===== src/rtl/section1_pkg.sv =====
// Shared types and constants for the section 1 a0 divide sequencer.
// Output decode lives here so the FSM stays a pure next-state block.
package section1_pkg;

  typedef enum logic [2:0] {
    IDLE,
    LOAD,
    CHECK,
    SUB,
    DONE
  } s1_state_t;

  localparam logic [15:0] S1_MAX_ITER_DEFAULT = 16'hFFFF;

  localparam logic MUX_SEL_A0_IN = 1'b0;
  localparam logic MUX_SEL_REG   = 1'b1;
  localparam logic MUX_SEL_SUB   = 1'b1;

  typedef struct packed {
    logic ctrl1;
    logic ctrl2;
    logic ctrl6;
    logic ctrl7;
    logic busy;
    logic done;
  } s1_out_t;

  function automatic s1_out_t s1_decode(
    input s1_state_t st,
    input logic      src
  );
    s1_out_t o;
    o = '0;
    unique case (st)
      LOAD: begin
        o.ctrl1 = src;
        o.ctrl2 = 1'b0;
        o.ctrl7 = 1'b1;
      end
      SUB: begin
        o.ctrl1 = src;
        o.ctrl2 = MUX_SEL_SUB;
        o.ctrl7 = 1'b1;
      end
      DONE: begin
        o.ctrl6 = 1'b1;
        o.done  = 1'b1;
      end
      default: o = '0;
    endcase
    o.busy = (st != IDLE);
    return o;
  endfunction

endpackage


===== src/rtl/section1_ctrl_iter_counter16.sv =====
// 16-bit iteration counter with synchronous clear, increment enable
// and an equality flag against a limit.
module iter_counter16 (
  input  logic        clk_i,
  input  logic        rst_ni,
  input  logic        clr_i,
  input  logic        inc_i,
  input  logic [15:0] lim_i,
  output logic [15:0] cnt_o,
  output logic        hit_o
);

  logic [15:0] cnt_q;
  logic [15:0] cnt_d;

  always_comb begin
    cnt_d = cnt_q;
    if (clr_i) begin
      cnt_d = '0;
    end else if (inc_i) begin
      cnt_d = cnt_q + 16'd1;
    end
  end

  always_ff @(posedge clk_i or negedge rst_ni) begin
    if (!rst_ni) begin
      cnt_q <= '0;
    end else begin
      cnt_q <= cnt_d;
    end
  end

  assign cnt_o = cnt_q;
  assign hit_o = (cnt_q == lim_i);

endmodule


===== src/rtl/section1_ctrl.sv =====
// Section 1 sequencer: repeated-subtraction divide on the a0 register,
// driving mux selects / write enables and counting the quotient.
module section1_ctrl
  import section1_pkg::*;
#(
  parameter logic [15:0] MAX_ITER = S1_MAX_ITER_DEFAULT
) (
  input  logic        CLK,
  input  logic        RST_N,
  input  logic        start,
  input  logic        src_sel,
  input  logic        ge,
  input  logic        div_zero,
  output logic        CTRL1,
  output logic        CTRL2,
  output logic        CTRL6,
  output logic        CTRL7,
  output logic        busy,
  output logic        done,
  output logic [15:0] quotient,
  output logic        overflow,
  output logic        err
);

  s1_state_t state_q, state_d;
  logic      src_q, src_d;
  logic      err_q, err_d;
  logic      ovf_q, ovf_d;
  s1_out_t   out_q;
  logic      cnt_clr;
  logic      cnt_inc;
  logic      cnt_hit;

  iter_counter16 u_cnt (
    .clk_i  (CLK),
    .rst_ni (RST_N),
    .clr_i  (cnt_clr),
    .inc_i  (cnt_inc),
    .lim_i  (MAX_ITER),
    .cnt_o  (quotient),
    .hit_o  (cnt_hit)
  );

  always_comb begin
    state_d = state_q;
    src_d   = src_q;
    err_d   = err_q;
    ovf_d   = ovf_q;
    cnt_clr = 1'b0;
    cnt_inc = 1'b0;
    unique case (state_q)
      IDLE: begin
        if (start) begin
          state_d = LOAD;
          src_d   = src_sel;
          err_d   = 1'b0;
          ovf_d   = 1'b0;
          cnt_clr = 1'b1;
        end
      end
      LOAD: state_d = CHECK;
      CHECK: begin
        // Cap test precedes the increment, so quotient never wraps.
        unique case (1'b1)
          div_zero: begin
            err_d   = 1'b1;
            state_d = DONE;
          end
          (!div_zero && ge && cnt_hit): begin
            ovf_d   = 1'b1;
            state_d = DONE;
          end
          (!div_zero && ge && !cnt_hit): begin
            state_d = SUB;
          end
          default: state_d = DONE;
        endcase
      end
      SUB: begin
        cnt_inc = 1'b1;
        state_d = CHECK;
      end
      DONE: state_d = IDLE;
      default: state_d = IDLE;
    endcase
  end

  // Outputs are decoded from the next state so they are registered
  // yet line up with the state they belong to.
  always_ff @(posedge CLK or negedge RST_N) begin
    if (!RST_N) begin
      state_q <= IDLE;
      src_q   <= MUX_SEL_A0_IN;
      err_q   <= 1'b0;
      ovf_q   <= 1'b0;
      out_q   <= '0;
    end else begin
      state_q <= state_d;
      src_q   <= src_d;
      err_q   <= err_d;
      ovf_q   <= ovf_d;
      out_q   <= s1_decode(state_d, src_d);
    end
  end

  assign CTRL1    = out_q.ctrl1;
  assign CTRL2    = out_q.ctrl2;
  assign CTRL6    = out_q.ctrl6;
  assign CTRL7    = out_q.ctrl7;
  assign busy     = out_q.busy;
  assign done     = out_q.done;
  assign overflow = ovf_q;
  assign err      = err_q;

endmodule


===== config.mk =====
export PLATFORM = ihp-sg13g2
export DESIGN_NAME = section1_ctrl
export DESIGN_NICKNAME = d
export VERILOG_FILES = /design/src/rtl/section1_pkg.sv /design/src/rtl/section1_ctrl_iter_counter16.sv /design/src/rtl/section1_ctrl.sv
export SDC_FILE = /design/constraint.sdc
export NUM_CORES = 1
export LEC_CHECK = 0
export BUFFER_PORTS_ARGS = -buffer_cell sg13g2_buf_2
export CORE_AREA = 18 18 102 105
export DETAILED_ROUTE_END_ITERATION = 8
export DIE_AREA = 0 0 120 123
export PLACE_DENSITY = 0.65
export SYNTH_ARGS = -nofsm -noshare
export SYNTH_HDL_FRONTEND = slang
export SYNTH_HIERARCHICAL = 1
export SYNTH_SLANG_ARGS = --single-unit

===== constraint.sdc =====
create_clock -name CLK -period 4.05 [get_ports CLK]
set_clock_uncertainty 0.15 [all_clocks]
set_input_delay 0.81 -clock CLK [delete_from_list [all_inputs] [get_ports CLK]]
set_output_delay 0.81 -clock CLK [all_outputs]
set_load 0.02 [all_outputs]

# Yosys cells after proc, flatten, opt, wreduce, memory -nomap -nowiden
# Index checks and enable logic that the tools add are counted.
# W data, S select, Z words.
# word_totals
out_inout_bits	24
register_bits	27
elab_cells	52
# classes
n_reduce_logical	13
n_mux	18
addsub	1
eq_ne	10
# ops
operator	n
$mux W16	2
$add A16 B1 Y16 const B	1
$eq A16 B16 Y1 const B	1
$mux W1	10
$eq A3 B2 Y1 const B	3
$pmux W3 S3	1
$eq A3 B1 Y1 const B	2
$mux W3	2
$ne A2 B2 Y1 const B	3
$reduce_and A3 Y1	2
$pmux W1 S2	2
$pmux W2 S2	1
$reduce_bool A2 Y1	2
$reduce_or A2 Y1	2
$eq A3 B3 Y1 const B	1
$logic_and A1 B1 Y1	3
$logic_not A3 Y1	1
$reduce_bool A3 Y1	1
$logic_not A1 Y1	2

# Longest topological paths before layout
# Gate-level depths: netlist of run 1.
# logic_depth
ltp_word	8
ltp_mapped	7
ltp_nobuf	6

# Cells and area by module
# The synthesis of run 1 kept the hierarchy.
# by_module_without_submodules
mod	n_inst	cells_each	seq_area_each_um2	area_per_inst_um2
iter_counter16	1	100	783.8	1721.9
section1_ctrl	1	37	440.9	687.6

# Worst setup path before layout of run 1
# Ideal clock, no wire load.
# synth_path
path_type	in2reg
startpoint	input start
endpoint	register u_cnt.cnt_q[0], in the netlist u_cnt/cnt_o[0]
arrival_ps	1359
setup_time_ps	124
cell_stages	5
slack_ps	2417
cell_sequence	nand3_1 -> inv_1 -> buf_1 -> buf_1 -> nor2_1
# synth_between
elab_chain_len	3
word_cells_on_any_way	4
classes_between	mux (3); reduce/logical (1)
# synth_lines
item	line	text
start: declaration	section1_ctrl.sv:10	input logic start,
$mux W1 (*)	section1_ctrl.sv:53	if (start) begin
$mux W1 (*)	section1_ctrl.sv:51	unique case (state_q)
named net cnt_clr	section1_ctrl.sv:30	logic cnt_clr;
$mux W16 / $reduce_bool A2 Y1 (equally long branches)	--	
end signal: assignment	section1_ctrl_iter_counter16.sv:29	cnt_q <= cnt_d;
end: declaration	section1_ctrl_iter_counter16.sv:13	logic [15:0] cnt_q;
# Mark *: on every way through the listed nets, which the timed path passes. The rest lies on a longest branch.
# A chain may end at the register's enable or synchronous reset.

# Final worst setup path of run 1
# layout_path
startpoint	register state_q[1]
endpoint	register u_cnt.cnt_q[12], in the netlist u_cnt/cnt_o[12]
# layout_between
elab_chain_len	3
word_cells_on_any_way	6
classes_between	eq/ne (1); mux (3); reduce/logical (2)
# layout_lines
item	line	text
start: declaration	section1_ctrl.sv:25	s1_state_t state_q, state_d;
start signal: assignment	section1_ctrl.sv:98	state_q <= state_d;
$eq A3 B2 Y1	section1_ctrl.sv:51	
$mux W1	section1_ctrl.sv:51	
named net cnt_inc	section1_ctrl.sv:31	logic cnt_inc;
$reduce_bool A2 Y1 (no source line)	--	
# The timed path passes the listed nets, and every way through them passes these cells.

==> results of run 1 <==
## kinds of logic after synthesis
logic type / Yosys count / share of synthesized area
simple gates: 56 / 0.2146
xor+xnor: 29 / 0.1747
flops: 25 / 0.5083
buf+inv: 16 / 0.04292
compound gates: 6 / 0.02634
mux: 4 / 0.03012
other cells: 1 / 0.003012
## metal layers
| metal | share of wire | vias to the layer above | track usage | routed length, um |
|---|---|---|---|---|
| Metal4 | 0.0012 | 0 | 0 | 5 |
| Metal1 | - | 558 | - | - |
| Metal3 | 0.46 | 4 | 0.07008 | 1906 |
| Metal5 | 0 | - | 0 | 0 |
| Metal2 | 0.54 | 439 | 0.09733 | 2207 |
## registers in the layout, summed over array words and instances (netlist names)
register     flops
err              1
CTRL1            1
CTRL2            1
CTRL7            1
state_q          1
overflow         1
src_q            1
done             1
busy             1
u_cnt/cnt_o     16
## stage by stage
step,hold WS (ns),std cells,setup WS (ns)
2_1_floorplan,0.1266,152,2.417
3_3_place_gp,0.1352,182,2.163
3_5_place_dp,0.1445,182,2.163
4_1_cts,0.1519,190,2.155
5_1_grt,0.1785,190,2.020
6_report,0.1520,190,2.153
## final cells by class
| type | instances | area [sq um] | area share |
|---|---|---|---|
| clock buffers | 5 | 72.58 | 0.02528 |
| inverters | 11 | 59.88 | 0.02086 |
| repair buffers | 35 | 306.6 | 0.1068 |
| tie cells | 16 | 116.1 | 0.04046 |
| multi-input cells | 95 | 1074 | 0.3742 |
| flip-flops and latches | 25 | 1225 | 0.4267 |
| clock inverters | 3 | 16.33 | 0.005689 |
## power groups by stage
stage / combinational (mW) / sequential [mW] / clock, mW
after detailed placement: 0.114 / 0.404 / 0
after global placement: 0.116 / 0.402 / 0
final: 0.114 / 0.399 / 0.102
after CTS: 0.116 / 0.399 / 0.106
after global routing: 0.128 / 0.403 / 0.117
after floorplan: 0.0601 / 0.416 / 0
## worst min path at each step
stage | to | slack (ns)
after global placement | CTRL1 | 0.14
after detailed placement | CTRL1 | 0.14
after floorplan | CTRL1 | 0.13
after global routing | overflow | 0.18
final | CTRL1 | 0.15
after CTS | CTRL1 | 0.15
## cells in the mapped netlist (all sizes together)
library cell	instances	share of area
nand2	7	0.023
buf	5	0.018
a22oi	1	0.0045
inv	11	0.025
tiehi	1	0.0030
a21oi	1	0.0038
nor2	20	0.062
xor2	2	0.012
mux2	4	0.030
and4	1	0.0060
nand3	4	0.015
o21ai	2	0.0075
dfrbpq	25	0.51
nor2b	4	0.015
nor3	6	0.026
nand4	9	0.041
a21o	2	0.011
and3	1	0.0053
xnor2	27	0.16
nor4	4	0.023
## worst register-to-register path, stage by stage (launching register included)
cell and delay [ns]:
dfrbpq_1 0.23, inv_1 0.09, nor3_1 0.24, nand4_1 0.41
buf_1 0.21, nor3_2 0.16, and3_1 0.16, mux2_1 0.15
==> metrics list, run 1 <==
- Outcome: finished clean
* NumNets Final: between 150 and 200
- In the finished design, the share of the clock period the worst path needs comes to 0.4684.
* Antenna Cells: 0
- Routability cong.: between 0.4 and 0.5
* Maximum VDD drop: 0.001613 V
* Post-Route Setup TNS: 0 ns
* Arrival time of the worst setup path: about 1.8 ns
- Count of endpoints failing hold in the final timing report: 0
* Synth warnings: 4
* TritonCTS sink count: 25
- Total design power: roughly 0.61 mW
* Fraction of final layout cells with drive strength greater than 1: 0.2000
- Placement row count: 22
- After clock tree synthesis, the clock-pin slew on the worst setup and hold paths is 0.05 ns.
* Filler Cells Inserted: about 440
* Die width: ~120 um
- The die is between 100 and 150 um tall.
- Clock tree synthesis inserted a total of 5 buffers.
* Number of buffers inserted to repair setup after CTS: 0
* WL per Instance: 21.68 um
* Worst-case register-to-register setup slack: ~2.2 ns
- At the later pin of the worst-skew pair, clock insertion delay measures 0.19 ns.
* Switching part of the total power: 0.2321
- CTS root buf: buf_4
- Min cycle time layout: 1.897 ns
- In this run the worst path has a maximum fanout of 6.
* CORE AREA: 6946 sq um
- Headroom to the max-slew limit came out at 0.8501.
- In this run the critical register-to-register path is captured at u_cnt/cnt_o[12].
- Standard cell with the maximum stage delay on the critical path: nand4_1
- The worst setup path is launched from a flop.
- The number of global-route vias before repair was ~1100.
- The number of max-fanout violations in the final report came to 0.
- The worst setup path is captured at a flop.
- Wires add up to between 4000 and 5000 um.
- Based on the critical path, the design can be clocked at up to roughly 530 MHz.
* Max Root-Sink Buffers: 2
- Setup repair after global routing missed its margin: false
- Dpl hpwl: 3247 um
- Worst-Margin Slew: 0.3760 ns
- The netlist uses 25 different library cells.
* Wire length of the first global-routing pass: roughly 7000 um
- Hold path depth: 2
* Cts repair resizes: 0
- FF-to-FF path depth: 7
- Setup violations remaining at the end of the flow were counted as 0.
- #FFs+latches synth: 25
* Internal power summed over all cells: about 0.47 mW
- Max Cap Viol: 0
* Worst path max stage delay: 0.41 ns
- Power per standard cell area: ~210 nW/um^2
- HP Class: reg -> reg
- Proportion of power drawn by flip-flops and latches: 0.649
- Buffers inserted to repair hold after CTS numbered 0.
- TritonCTS clock tree: done
- Across all layers, the routed design uses between 1000 and 1500 vias.
* Worst path buffer plus inverter count: 2
- Num ports: 30
- During tapcell insertion the tool placed 0 well taps.
- The initial utilization of the core area, before any placement, comes to 0.3469.
- Pin count of the biggest net entering global routing: 9
- Leaving out fill and tap cells, the most frequent cell in the layout is buf_2.
- Number of max-slew violations in the final report: 0
* Initial antenna violation count: 0
- In the synthesized netlist, the number of instances is 137.
- Of the total power, combinational logic draws 0.186.
* CTS H-tree depth: 2
- Summed over all layers, the global routing overflow is 0.
* Family of cells with the greatest summed delay on the critical path: simple AND/OR/NAND/NOR gates
- Crit path cell chain: inv_1 -> nor3_1 -> nand4_1 -> buf_1 -> nor3_2 -> and3_1 -> mux2_1
- Dpl cell area: about 2800 sq um
- Number of nets with antenna violations after routing: 0
* Area overhead of the layout relative to synthesis: 19.13%
- Input and output buffers added on the ports amount to 29.
* Critical path start-end classification: reg -> reg
- Required time of the critical path: 3.98 ns
* # DRC: 0
- Tracing the worst setup path back leads to its startpoint at state_q[1].
* Via density per instance: approximately 5.3
* Hold path start: src_q
* Gr usage total: 0.04124
* Finished Core Util: 0.4133
- The startpoint identified for the worst register-to-register timing path is state_q[1].
- The analysis attributes to net switching a power of about 0.14 mW.
- Endpoint of the most critical setup path: u_cnt/cnt_o[12]
* Die area: 14760 sq um
- Leaving out fill and tap cells, the most frequent cells in the layout are buf_2, xnor2_1, dfrbpq_1.
- Per-instance average area after synthesis: 17.59 sq um
- Count of TritonRoute iterations in the first routing pass: 4
- Counting buffers and inverters, the worst setup path is 7 cells deep.
- Leakage dissipation: about 260 nW
- Of the synthesized area, sequential elements account for 0.5083.
* Post-Syn Area: 2410 sq um
* Cell area after layout: 2870 sq um
- Of the total power, the clock network draws 0.165.
- The detailed router finished its first iteration with 43 violations.
(Power assumes the default switching activity.)
==> run 2, diff against run 1 <==
- PLACE_DENSITY: 0.65 -> 0.67
- clock period: 4.05 -> 1.54 ns (I/O delays scaled with it)
==> metrics list, run 2 (synthesized netlist as in run 1, its figures left out) <==
* Gr usage total: 0.04069 (was 0.04124)
* Min cycle time layout: 1.431 ns (was 1.897 ns)
* Commonest cells after routing, fill and taps aside: buf_2, xnor2_1, dfrbpq_1 (unchanged)
- The type of the worst setup path is reg -> reg (unchanged).
- The maximum ir drop on the vdd rail is 0.003783 V (was 0.001613 V).
* Pin count of the biggest net entering global routing: 9 (unchanged)
- The number of flip-flops in the largest register came to 16 (unchanged).
* Family of cells with the greatest summed delay on the critical path: simple AND/OR/NAND/NOR gates (unchanged)
- The Metal4 routed wirelength is 28 um (was 5 um).
* Post-Route Setup TNS: 0 ns (unchanged)
- The critical path launch point type was a flop (unchanged).
- The critical path depth is 7 (unchanged).
- Wire length on Metal3: 1617 um (was 1906 um)
* Max Cap Viol: 0 (unchanged)
* Via count of the routed design: 995 (was 1001)
* Initial antenna violation count: 0 (unchanged)
- Counting stages on the worst path, the most repeated cell is nor3_2.
* Setup repair after global routing missed its margin: false (unchanged)
- The achievable frequency came to 699.0 MHz (was 527.1 MHz).
- The worst hold-check path type is in -> reg (was reg -> reg).
- TritonCTS sink count: 25 (unchanged)
- The total placed cells including tap cells was 192 (was 182).
- Pins over their fanout limit: 0 (unchanged)
- Count of TritonRoute iterations in the first routing pass: 4 (unchanged)
- Arrival time of the worst setup path: 1.37 ns (was 1.83 ns)
- Crit path cell chain: inv_1 -> nor3_2 -> nand4_1 -> buf_2 -> nor3_2 -> and3_1 -> mux2_1 (was inv_1 -> nor3_1 -> nand4_1 -> buf_1 -> nor3_2 -> and3_1 -> mux2_1).
- The final wirelength came to 4059 um (was 4120 um).
- Placement row count: 22 (unchanged)
- The post-route clock period utilization came to 0.9289 (was 0.4684).
- Clock Pin Slew Worst Setup and Hold Paths: 0.05 ns (about the same)
* Worst path max stage delay: 0.22 ns (was 0.41 ns)
- Overflow left after global routing: 0 (unchanged)
* Commonest non-fill, non-tap cell in the layout: buf_2 (unchanged)
* Non-filler cells in the finished layout: 200 (was 190)
- Dpl hpwl: 3370 um (was 3247 um)
- Die width: 120 um (unchanged)
* Hold-fix buffer count after cts: 0 (unchanged)
- The critical path capture point type is a flop (unchanged).
- The CTS tree is done (unchanged).
* Worst-Margin Slew: 0.3021 ns (was 0.3760 ns)
* Die area: 14760 sq um (unchanged)
- Area overhead of the layout relative to synthesis: 22.59% (was 19.13%)
* Initial detailed-routing violation count: 38 (was 43)
* Num ports: 30 (unchanged)
- Fraction of final layout cells with drive strength greater than 1: 0.2050 (was 0.2000)
- The number of buffers on the longest clock path came to 2 (unchanged).
* Wire length on Metal2: 2413 um (was 2207 um)
* FF-to-FF path depth: 7 (unchanged)
* CTS H-tree depth: 2 (unchanged)
- Initial core utilization: 0.3469 (unchanged)
* Hold path depth: 3 (was 2)
- Outcome: finished clean (unchanged).
- The wire length of the first global-routing pass was 6667 um (was 6811 um).
- Count of endpoints failing hold in the final timing report: 0 (unchanged)
* Tapcells inserted: 0 (unchanged)
* CORE AREA: 6946 sq um (unchanged)
- The ratio of total power to cell area is 554.8 nW/um^2 (was 214.2 nW/um^2).
- The final number of max-transition violations came to 0 (unchanged).
- CTS root buf: buf_4 (unchanged)
- Routability cong.: 0.4627 (was 0.4913)
- The total of endpoints with negative setup slack in the final report came to 0 (unchanged).
* Source-to-sink clock delay at the later pin of the worst-skew pair: 0.20 ns (was 0.19 ns)
* Leakage dissipation: 256.8 nW (was 264.1 nW)
- Num CTS Buffers: 5 (unchanged)
- The die span in y is 123 um (unchanged).
- The antenna cell count was 0 (unchanged).
* # port buffers: 29 (unchanged)
- The number of global-route vias before repair is 1102 (was 1067).
- NumNets Final: 205 (was 195)
* Number of nets with antenna violations after routing: 0 (unchanged)
- # DRC: 0 (unchanged)
- Required time of the critical path: 1.47 ns (was 3.98 ns)
- The critical-path maximum fanout came to 8 (was 6).
* WL per Instance: 20.30 um (was 21.68 um)
* Via density per instance: 4.975 (was 5.268)
- The slowest library cell on the worst path is dfrbpq_1 (was nand4_1).
- Worst path buffer plus inverter count: 2 (unchanged)
* Max transition margin: 0.8795 (was 0.8501)
-- run 2: stage by stage --
step	utilization	cell area [sq um]	hold slack [ns]	power (mW)	setup WS [ns]
after floorplan	-	2518	0.1266	1.251	0.05680
after global placement	0.4112	2856	0.1441	1.377	0.1227
after detailed placement	0.4112	2856	0.1471	1.385	0.03050
after CTS	0.4240	2945	0.1389	1.647	0.03236
after global routing	0.4253	2954	0.1391	1.713	0.02497
final	0.4253	2954	0.1441	1.639	0.1094
-- run 2: tightest hold or removal path, cell delays in order --
cell     delay (ns)
buf_2          0.06
nand4_1        0.04
o21ai_1        0.04
-- run 2: worst paths after layout --
check                                   to  slack, ns        from
max                        u_cnt/cnt_o[12]       0.11  state_q[1]
min                                  CTRL1       0.14     src_sel
max in group asynchronous   u_cnt/cnt_o[2]       0.79       RST_N
min reg2reg                          CTRL1       0.16       src_q
min in group asynchronous            CTRL7       0.20       RST_N
max reg2reg                u_cnt/cnt_o[12]       0.11  state_q[1]
-- run 2: metal layers --
| layer | global-route usage | share of wire | up-vias |
|---|---|---|---|
| Metal1 | - | - | 581 |
| Metal2 | 0.1069 | 0.59 | 408 |
| Metal3 | 0.06049 | 0.40 | 6 |
| Metal4 | 0 | 0.0069 | 0 |
| Metal5 | 0 | 0 | - |
-- run 2: where the power goes --
group          internal [mW]  total [mW]  switching, mW
Sequential              1.00        1.04         0.0405
Combinational          0.126       0.326          0.200
Clock                  0.126       0.269          0.143
-- run 2: repair_timing --
item                       4_1_cts  5_1_grt
setup endpoints to repair        0        7
resized for setup                0        2
setup buffers                    0        0
-- run 2: cell type report --
type | instances | area (sq um)
clock buffers | 5 | 72.58
clock inverters | 3 | 16.33
fillers | 449 | 3992
inverters | 11 | 59.88
multi-input cells | 95 | 1081
flip-flops and latches | 25 | 1225
tie cells | 16 | 116.1
repair buffers | 45 | 382.8
==> run 3, diff against run 2 <==
- CORE_AREA: 18 18 102 105 -> 20 20 104 107
- DIE_AREA: 0 0 120 123 -> 0 0 124 127
- SKIP_CTS_REPAIR_TIMING: not set -> 1
==> metrics list, run 3 (synthesized netlist as in run 1, its figures left out) <==
* Worst setup EP type: flop (unchanged)
- The number of port buffers came to 29 (unchanged).
* Launching element type of the critical path: flop (unchanged)
* Commonest non-fill, non-tap cell in the layout: buf_2 (unchanged)
* Dpl hpwl: 3421 um (was 3370 um)
- The number of flip-flops in the largest register was 16 (unchanged).
- The number of nets in the layout was 203 (was 205).
- The effective utilization at floorplan was 0.3469 (unchanged).
* # setup viols final: 0 (unchanged)
- Commonest cells after routing, fill and taps aside: buf_2, xnor2_1, dfrbpq_1 (unchanged).
* # DRC: 0 (unchanged)
- Min cycle time layout: 1.442 ns (was 1.431 ns)
- Max transition margin: 0.8843 (was 0.8795)
* Total wire length: 4221 um (was 4059 um)
- Initial antenna violation count: 0 (unchanged)
- CORE AREA: 6946 sq um (unchanged)
- The die span in y is 127 um (was 123 um).
- Required time of the critical path: 1.47 ns (about the same)
- The number of max-fanout violations in the final report is 0 (unchanged).
- The synthesis-to-layout area growth is 21.91% (was 22.59%).
- The iteration-0 DRC count of the detailed router was 38 (unchanged).
- Max Freq: 693.6 MHz (was 699.0 MHz)
- Number of nets with antenna violations after routing: 0 (unchanged)
- Via count of the routed design: 1017 (was 995)
* TritonCTS clock tree: done (unchanged)
- Num CTS Buffers: 5 (unchanged)
* Source-to-sink clock delay at the later pin of the worst-skew pair: 0.19 ns (was 0.20 ns)
- Num ports: 30 (unchanged)
- WL per Instance: 21.32 um (was 20.30 um)
- The max-capacitance violation count came to 0 (unchanged).
- Clock Pin Slew Worst Setup and Hold Paths: 0.05 ns (about the same)
- Power per standard cell area: 556.1 nW/um^2 (was 554.8 nW/um^2)
* CTS H-tree depth: 2 (unchanged)
- Worst-Margin Slew: 0.2901 ns (was 0.3021 ns)
- The routability congestion estimate is 0.4736 (was 0.4627).
- Overflow left after global routing: 0 (unchanged)
* Count of TritonRoute iterations in the first routing pass: 4 (unchanged)
* Total design power: 1.634 mW (was 1.639 mW)
- The maximum ir drop on the vdd rail came to 0.005641 V (was 0.003783 V).
- Wire length of the first global-routing pass: 6739 um (was 6667 um)
* CTS root buf: buf_4 (unchanged)
- The post-detailed-route via-to-cell ratio came to 5.136 (was 4.975).
- The final number of max-transition violations is 0 (unchanged).
* Sum of Metal4 wire segment lengths after detailed routing: 58 um (was 28 um)
- Critical path start-end classification: reg -> reg (unchanged)
- Wire length on Metal3: 1642 um (was 1617 um)
- The overall die width is 124 um (was 120 um).
* Filler Cells Inserted: 437 (was 449)
- The worst hold-check path type is in -> reg (unchanged).
- Arrival time of the worst setup path: 1.37 ns (about the same)
* Setup repair after global routing missed its margin: false (unchanged)
- Tapcells inserted: 0 (unchanged)
- Share of the clock period used by the worst path after layout: 0.9362 (was 0.9289)
- Die area: 15750 sq um (was 14760 sq um)
- The antenna cell count was 0 (unchanged).
- The overall fraction of global-route tracks in use is 0.03806 (was 0.04069).
- Pin count of the biggest net entering global routing: 9 (unchanged)
* Wire length on Metal2: 2520 um (was 2413 um)
- Outcome: finished clean (unchanged)
- The number of global-route vias before repair is 1065 (was 1102).
- The setup TNS was 0 ns (unchanged).
- Leakage dissipation: 260.8 nW (was 256.8 nW)
- Count of endpoints failing hold in the final timing report: 0 (unchanged)
- Highest routed metal layer: Metal4 (unchanged)
* Placement row count: 22 (unchanged)
* Fraction of final layout cells with drive strength greater than 1: 0.2020 (was 0.2050)
- Max Root-Sink Buffers: 2 (unchanged)
- TritonCTS sink count: 25 (unchanged)
- The critical-path maximum fanout is 8 (unchanged).
-- run 3: cell types whose count changed in the layout (fill, tap and decap cells not counted), sizes merged --
cell	change
buf	-2
-- run 3: final timing paths --
path | startpoint | to | slack (ns) | depth (start not counted)
setup / recovery | state_q[1] | u_cnt/cnt_o[12] | 0.1 | 7
min in group asynchronous | RST_N | busy | 0.21 | 1
hold reg to reg | src_q | CTRL1 | 0.14 | 2
hold / removal | div_zero | err | 0.14 | 3
max in group asynchronous | RST_N | u_cnt/cnt_o[15] | 0.73 | 2
setup reg to reg | state_q[1] | u_cnt/cnt_o[12] | 0.1 | 7
-- run 3: worst max-delay path, stage by stage, from the launching register on --
cell and delay, ns:
dfrbpq_1 0.23, inv_1 0.10, nor3_2 0.09, nand4_1 0.13, buf_2 0.15, nor3_2 0.15
and3_1 0.16, mux2_1 0.15
-- run 3: where the power goes --
group,total (mW),internal [mW],switching [mW]
Combinational,0.328,0.123,0.205
Sequential,1.04,1.00,0.0409
Clock,0.262,0.126,0.136
-- run 3: stage by stage --
stage / area (sq um) / instances / hold WS [ns] / util / worst slack, ns
after CTS: 2928 / 198 / 0.1424 / 0.4216 / 0.02455
after floorplan: 2518 / 152 / 0.1266 / - / 0.05680
after global routing: 2938 / 198 / 0.1473 / 0.4229 / 0.01870
final: 2938 / 198 / 0.1450 / 0.4229 / 0.09827
after detailed placement: 2840 / 190 / 0.1428 / 0.4088 / 0.04325
after global placement: 2840 / 190 / 0.1434 / 0.4088 / 0.1230
-- run 3: final cells by class --
class / count / area [sq um] / share of cell area
Sequential cell: 25 / 1225 / 0.4169
Multi-Input combinational cell: 95 / 1081 / 0.3681
Timing Repair Buffer: 43 / 366.5 / 0.1248
Tie cell: 16 / 116.1 / 0.03953
Clock buffer: 5 / 72.58 / 0.02471
Inverter: 11 / 59.88 / 0.02038
Clock inverter: 3 / 16.33 / 0.005559
-- run 3: layer usage --
metal	vias to the layer above	global-route usage
Metal4	0	0
Metal5	-	0
Metal1	578	-
Metal2	427	0.1076
Metal3	12	0.05261
